### src/rtl/tdm_demux4.sv
// Receive side of a 4-slot TDM link: rebuilds four parallel channels from one
// sample stream, publishing a whole frame at once and flagging framing slips.
module tdm_demux4 #(
   parameter int DATA_W = 1
) (
   input  logic              clk,
   input  logic              rst,
   input  logic              in_valid,
   input  logic              frame_start,
   input  logic [DATA_W-1:0] din,
   output logic [DATA_W-1:0] y0,
   output logic [DATA_W-1:0] y1,
   output logic [DATA_W-1:0] y2,
   output logic [DATA_W-1:0] y3,
   output logic              frame_valid,
   output logic [1:0]        sel,
   output logic              sync_err
);

   // Handshake: valid-only, no backpressure. A sample (din, frame_start) is
   // consumed on every rising edge where in_valid=1; in_valid=0 freezes all state.

   typedef enum logic {IDLE, RUN} state_t;

   state_t            state_q, state_d;
   logic [1:0]        sel_q, sel_d;
   logic [DATA_W-1:0] shadow_q [3];
   logic [DATA_W-1:0] shadow_d [3];
   logic [DATA_W-1:0] y0_d, y1_d, y2_d, y3_d;
   logic              fv_d, se_d;

   assign sel = sel_q;

   always_ff @(posedge clk) begin
      if (rst) begin
         state_q     <= IDLE;
         sel_q       <= 2'd0;
         shadow_q[0] <= '0;
         shadow_q[1] <= '0;
         shadow_q[2] <= '0;
         y0          <= '0;
         y1          <= '0;
         y2          <= '0;
         y3          <= '0;
         frame_valid <= 1'b0;
         sync_err    <= 1'b0;
      end else begin
         state_q     <= state_d;
         sel_q       <= sel_d;
         shadow_q    <= shadow_d;
         y0          <= y0_d;
         y1          <= y1_d;
         y2          <= y2_d;
         y3          <= y3_d;
         frame_valid <= fv_d;
         sync_err    <= se_d;
      end
   end

   always_comb begin
      state_d  = state_q;
      sel_d    = sel_q;
      shadow_d = shadow_q;
      y0_d     = y0;
      y1_d     = y1;
      y2_d     = y2;
      y3_d     = y3;
      fv_d     = 1'b0;
      se_d     = 1'b0;
      if (in_valid) begin
         unique case (state_q)
            IDLE: begin
               if (frame_start) begin
                  shadow_d[0] = din;
                  sel_d       = 2'd1;
                  state_d     = RUN;
               end
            end
            RUN: begin
               if (sel_q == 2'd0) begin
                  if (frame_start) begin
                     shadow_d[0] = din;
                     sel_d       = 2'd1;
                  end else begin
                     se_d    = 1'b1;
                     state_d = IDLE;
                  end
               end else if (frame_start) begin
                  // Early frame: abandon the partial frame, this sample is the new slot 0.
                  se_d        = 1'b1;
                  shadow_d[0] = din;
                  sel_d       = 2'd1;
               end else if (sel_q == 2'd3) begin
                  y0_d  = shadow_q[0];
                  y1_d  = shadow_q[1];
                  y2_d  = shadow_q[2];
                  y3_d  = din;
                  fv_d  = 1'b1;
                  sel_d = 2'd0;
               end else begin
                  if (sel_q == 2'd1) shadow_d[1] = din;
                  else               shadow_d[2] = din;
                  sel_d = sel_q + 2'd1;
               end
            end
            default: state_d = IDLE;
         endcase
      end
   end

endmodule

### config.mk
export PLATFORM = asap7
export DESIGN_NAME = tdm_demux4
export DESIGN_NICKNAME = d
export VERILOG_FILES = /design/src/rtl/tdm_demux4.sv
export SDC_FILE = /design/constraint.sdc
export NUM_CORES = 1
export LEC_CHECK = 0
export BUFFER_PORTS_ARGS = -buffer_cell BUFx2_ASAP7_75t_R
export CORE_AREA = 1 1 5.1 5.3
export CORNER = TC
export DETAILED_ROUTE_END_ITERATION = 8
export DIE_AREA = 0 0 6.1 6.3
export GPL_TIMING_DRIVEN = 0
export PLACE_DENSITY = 0.7
export SLEW_MARGIN = 20
export SYNTH_ARGS = -nofsm -noshare
export SYNTH_HDL_FRONTEND = slang
export SYNTH_SLANG_ARGS = --single-unit
### constraint.sdc
# times in ps, capacitances in fF
create_clock -name clk -period 550 [get_ports clk]
set_input_delay 27.5 -clock clk [delete_from_list [all_inputs] [get_ports clk]]
set_output_delay 27.5 -clock clk [all_outputs]
set_load 3 [all_outputs]
After elaboration in Yosys (flattened, before gate mapping):

Index checks and enable logic that the tools add are counted.
W data, S select, Z words.

* add/subtract/negate cells: 1
* multipliers: 0
* divide/modulo/power cells: 0
* order comparisons: 0
* equal/unequal tests: 2
* shift-type cells: 0
* mux-type cells: 12
* bitwise operators: 6
* reduce and logical (&&, ||, !) cells: 7

Operator list (count)
* $reduce_and A6 Y1: 2
* $mux W2: 4
* $mux W1: 6
* $not A1 Y1: 6
* $reduce_and A5 Y1: 1
* $reduce_or A5 Y1: 1
* $pmux W2 S2: 1
* $reduce_or A3 Y1: 1
* $add A2 B1 Y2 const B: 1
* $eq A2 B1 Y1 const B: 1
* $eq A2 B2 Y1 const B: 1
* $logic_not A2 Y1: 1
* $pmux W1 S2: 1
* $reduce_and A2 Y1: 1

* register bits after elaboration: 12
* latch bits: 0
* memory bits (writable): 0
* bits in read-only memories: 0
* input port bits: 5
* word-level logic and storage cells: 39
* memories: 0

Logic depth before layout (Yosys ltp):

* word-level depth: 5
* depth in mapped cells: 4

Worst setup path before layout:

Ideal clock, no wire load.

* path type: register -> register
* start: register sel_q[1] (netlist: sel[1])
* end: register shadow_q[1] (netlist name)
* setup time: 20.2 ps
* arrival: 176.9 ps
* required time: 529.8 ps
* setup slack: 352.9 ps
* stages on the path, launching flop included: 5
* clock period less this slack: 197.1 ps
* path through: DFFHQNx1 -> INVx4 -> OR5x1 -> NAND2x1 -> OA211x2

* longest elaborated chain between the ends: 3
* elaborated cells on any way between the ends: 6
* those cells by class: 2 x eq/ne; 2 x bitwise; 2 x reduce/logical

Ends and longest elaborated chain
* from (decl): RTL line 26 `logic [1:0] sel_q, sel_d;`
* from (signal assigned): RTL line 49 `sel_q <= sel_d;`
* $eq A2 B2 Y1 / $logic_not A2 Y1 (equally long branches): RTL line 93, 80
* $not A1 Y1 (no source line)
* $reduce_and A6 Y1 (no source line) (*)
* to (signal assigned): RTL line 50 `shadow_q <= shadow_d;`
* to (decl): RTL line 27 `logic [DATA_W-1:0] shadow_q [3];`

Mark *: on every way between the ends. The rest lies on a longest branch, timed or not.
A chain may end at the register's enable or synchronous reset.

Final worst setup path:

* start: register state_q
* end: register shadow_q[0] (netlist name)

* longest elaborated chain between the ends: 1

Ends and longest elaborated chain
* from (decl): RTL line 25 `state_t state_q, state_d;`
* from (signal assigned): RTL line 48 `state_q <= state_d;`
* $reduce_and A6 Y1 (no source line)

No other way between the ends.

==> summary.md <==
| Metric | Value |
|---|---|
| Status | `completed` |
| Port bufs | `12` |
| Final Critical Period | `198 ps` |
| Maxcap violations | `0` |
| Worst EP required | `580 ps` |
| Detailed Place HPWL | `95.2 um` |
| Die area | `38.4 um^2` |
| Peak VDD IR | `1130 uV` |
| Min-Delay Path Class | `in2reg` |
| Actual slew at the worst max-slew pin | `62.4 ps` |
| Final hold slack | `16.5 ps` |
| First-pass GRT wire length | `212 um` |
| CTS sink cnt | `12` |
| Leakage | `8.60 nW` |
| PwrDens | `5000 mW/mm^2` |
| Synth unique cells | `19` |
| DIE WIDTH | `6.10 um` |
| Gr usage total | `0.0447` |
| Largest net degree at the start of global routing | `9` |
| DR WL M3 | `55 um` |
| CP peak stage delay | `66 ps` |
| Core Area | `16.4 um^2` |
| GP Congestion | `0.479` |
| Final worst slack | `352 ps` |
| Critical path's top delay family | `simple AND/OR/NAND/NOR gates` |
| Via density | `5.10` |
| Fin. max-slew vios | `0` |
| CP Depth | `4` |
| Final ANT Viol Nets | `0` |
| Ratio of cells with drive above 1 in the final layout | `0.480` |
| Root Buffer | `BUFx2` |
| Endpoint type of the worst setup path | `flop` |
| Hold path depth | `3` |
| Clk Latency, worst-skew pair | `41 ps` |
| Syn_area_per_cell | `0.134 um^2` |
| Unrepaired setup endpoints after global routing | `no` |
| Layout net count | `81` |
| Diodes inserted | `0` |
| Drt first-iter violations | `5` |
| Worst path cell trace | `INVx1, AND2x2, AND5x1, OA21x2` |
| Mapped Cells | `58` |
| Area delta synth->final | `27.7%` |
| Pre-antenna DRT Iters | `2` |
| FF-to-FF Start | `state_q` |
| Placed cell count | `100` |
| Synth Cell Area | `7.79 um^2` |
| Final std cells w/o fill | `105` |
| Vias in the first global route | `536` |
| Worst setup path start | `state_q` |
| Final WL | `120 um` |
| Ports | `13` |
| Post-route DRC violation count | `0` |
| Setup_tns | `0 ps` |
| Vias | `536` |
| CTS buffer count | `3` |
| Hold Fails Final Rpt | `0` |
| Dpl ws | `351 ps` |
| Proportion of synthesized chip area in sequential cells | `0.449` |
| Yosys reg bits | `12` |
| Clock Tree Buf Depth | `2` |
| Synthesized Nets | `63` |
| Routed wl M4 | `14 um` |
| Final worst-path cycle share | `0.359` |
| H-tree level count | `1` |
| CP Max Fanout | `5` |
| Critical path buffer and inverter count | `1` |
| CP max-delay cell | `DFFHQNx1` |
| Critical path class | `reg2reg` |
| Post-CTS Setup Bufs | `0` |
| Reg clk slew, reported paths | `23 ps` |
| WL M2 | `44 um` |
| Starting Density | `0.475` |
| Max Clock Skew | `2.75 ps` |
| Fmax | `5.06 GHz` |
| CTS resizes | `0` |
| CTS Hold Buffers Added | `0` |
| Rel. slew slack | `0.805` |
| CTS tree | `done` |
| Row count | `15` |
| Worst Min Path Start | `rst` |
| Die Height | `6.30 um` |
| Warnings from Yosys | `1` |
| CP startpoint kind | `flop` |
| Data arrival, critical path | `228 ps` |
| Routed length per instance | `1.14 um` |
| Worst reg-to-reg path cell count | `4` |
| GRT overflow | `0` |
| Final Setup Violations | `0` |
## worst min-delay path, cell delays in order
cell and delay, ps:
BUFx2 13, BUFx2 22, AOI21x1 10
## where the power goes
group	internal, mW	total, mW	switching (mW)
Clock	0.00890	0.0177	0.00876
Sequential	0.0263	0.0269	0.000651
Combinational	0.00240	0.00516	0.00276
## final timing paths
kind	to	slack, ps
setup / recovery	shadow_q[0]	352
hold / removal	state_q	16
setup reg to reg	shadow_q[0]	352
hold reg to reg	y0	52
## cell usage in the layout, fill, tap and decap left out
master	count
OA211x2	2
XNOR2x2	1
AND5x2	1
OR5x1	2
AOI21x1	4
AND5x1	1
OA21x2	8
BUFx2	16
NOR2x1	1
DFFHQNx1	12
NAND2x1	3
INVx2	1
INVx3	1
OR4x1	1
INVx4	1
AO221x2	1
AND3x1	2
AO21x1	3
AND2x2	3
BUFx4f	1
INVx1	10
## stage by stage
| step | total power [mW] | util | cell area, um^2 |
|---|---|---|---|
| global route | 0.0513 | 0.606 | 9.94 |
| floorplan | 0.0313 | - | 7.79 |
| global placement | 0.0330 | 0.581 | 9.54 |
| CTS | 0.0498 | 0.602 | 9.87 |
| detailed placement | 0.0331 | 0.581 | 9.54 |
| finish | 0.0497 | 0.606 | 9.94 |
## synthesized netlist by cell type
| cell | count | area share |
|---|---|---|
| OA21x2 | 8 | 0.10 |
| AND5x2 | 1 | 0.037 |
| OR4x1 | 1 | 0.013 |
| AO21x1 | 3 | 0.034 |
| AND5x1 | 1 | 0.015 |
| AO221x2 | 1 | 0.021 |
| INVx4 | 1 | 0.011 |
| AND2x2 | 3 | 0.034 |
| INVx2 | 1 | 0.0075 |
| NOR2x1 | 1 | 0.011 |
| AND3x1 | 2 | 0.022 |
| AOI21x1 | 4 | 0.060 |
| OA211x2 | 2 | 0.030 |
| INVx1 | 10 | 0.056 |
| INVx3 | 1 | 0.0094 |
| NAND2x1 | 3 | 0.034 |
| XNOR2x2 | 1 | 0.021 |
| OR5x1 | 2 | 0.030 |
| DFFHQNx1 | 12 | 0.45 |
## per-layer routing
layer | vias up | track usage | share of wire
M1 | 232 | - | -
M2 | 271 | 0.0876 | 0.37
M3 | 22 | 0.0740 | 0.46
M4 | 11 | 0.0333 | 0.12
M5 | 0 | 0.0294 | 0.050
M6 | 0 | 0 | 0
M7 | - | 0 | 0
## area by class of cell
| class | instances | area, um^2 |
|---|---|---|
| sequential | 12 | 3.50 |
| tap | 30 | 0.875 |
| multi-input combinational | 33 | 3.63 |
| inverter | 13 | 0.656 |
| fill | 98 | 6.46 |
| clock buffer | 4 | 0.335 |
| timing repair buffer | 13 | 0.948 |
## cells by family after synthesis
logic type | synth area share
AOI/OAI and AO/OA | 0.249
and+or+nand+nor | 0.197
buffers and inverters | 0.0843
DFF | 0.449
xor gates and xnor gates | 0.0206
## state kept, by name, summed over array words and instances (netlist names)
| register | cells |
|---|---|
| frame_valid | 1 |
| sel | 2 |
| shadow_q | 3 |
| state_q | 1 |
| sync_err | 1 |
| y0 | 1 |
| y1 | 1 |
| y2 | 1 |
| y3 | 1 |
Power figures use the tool's default switching activity.
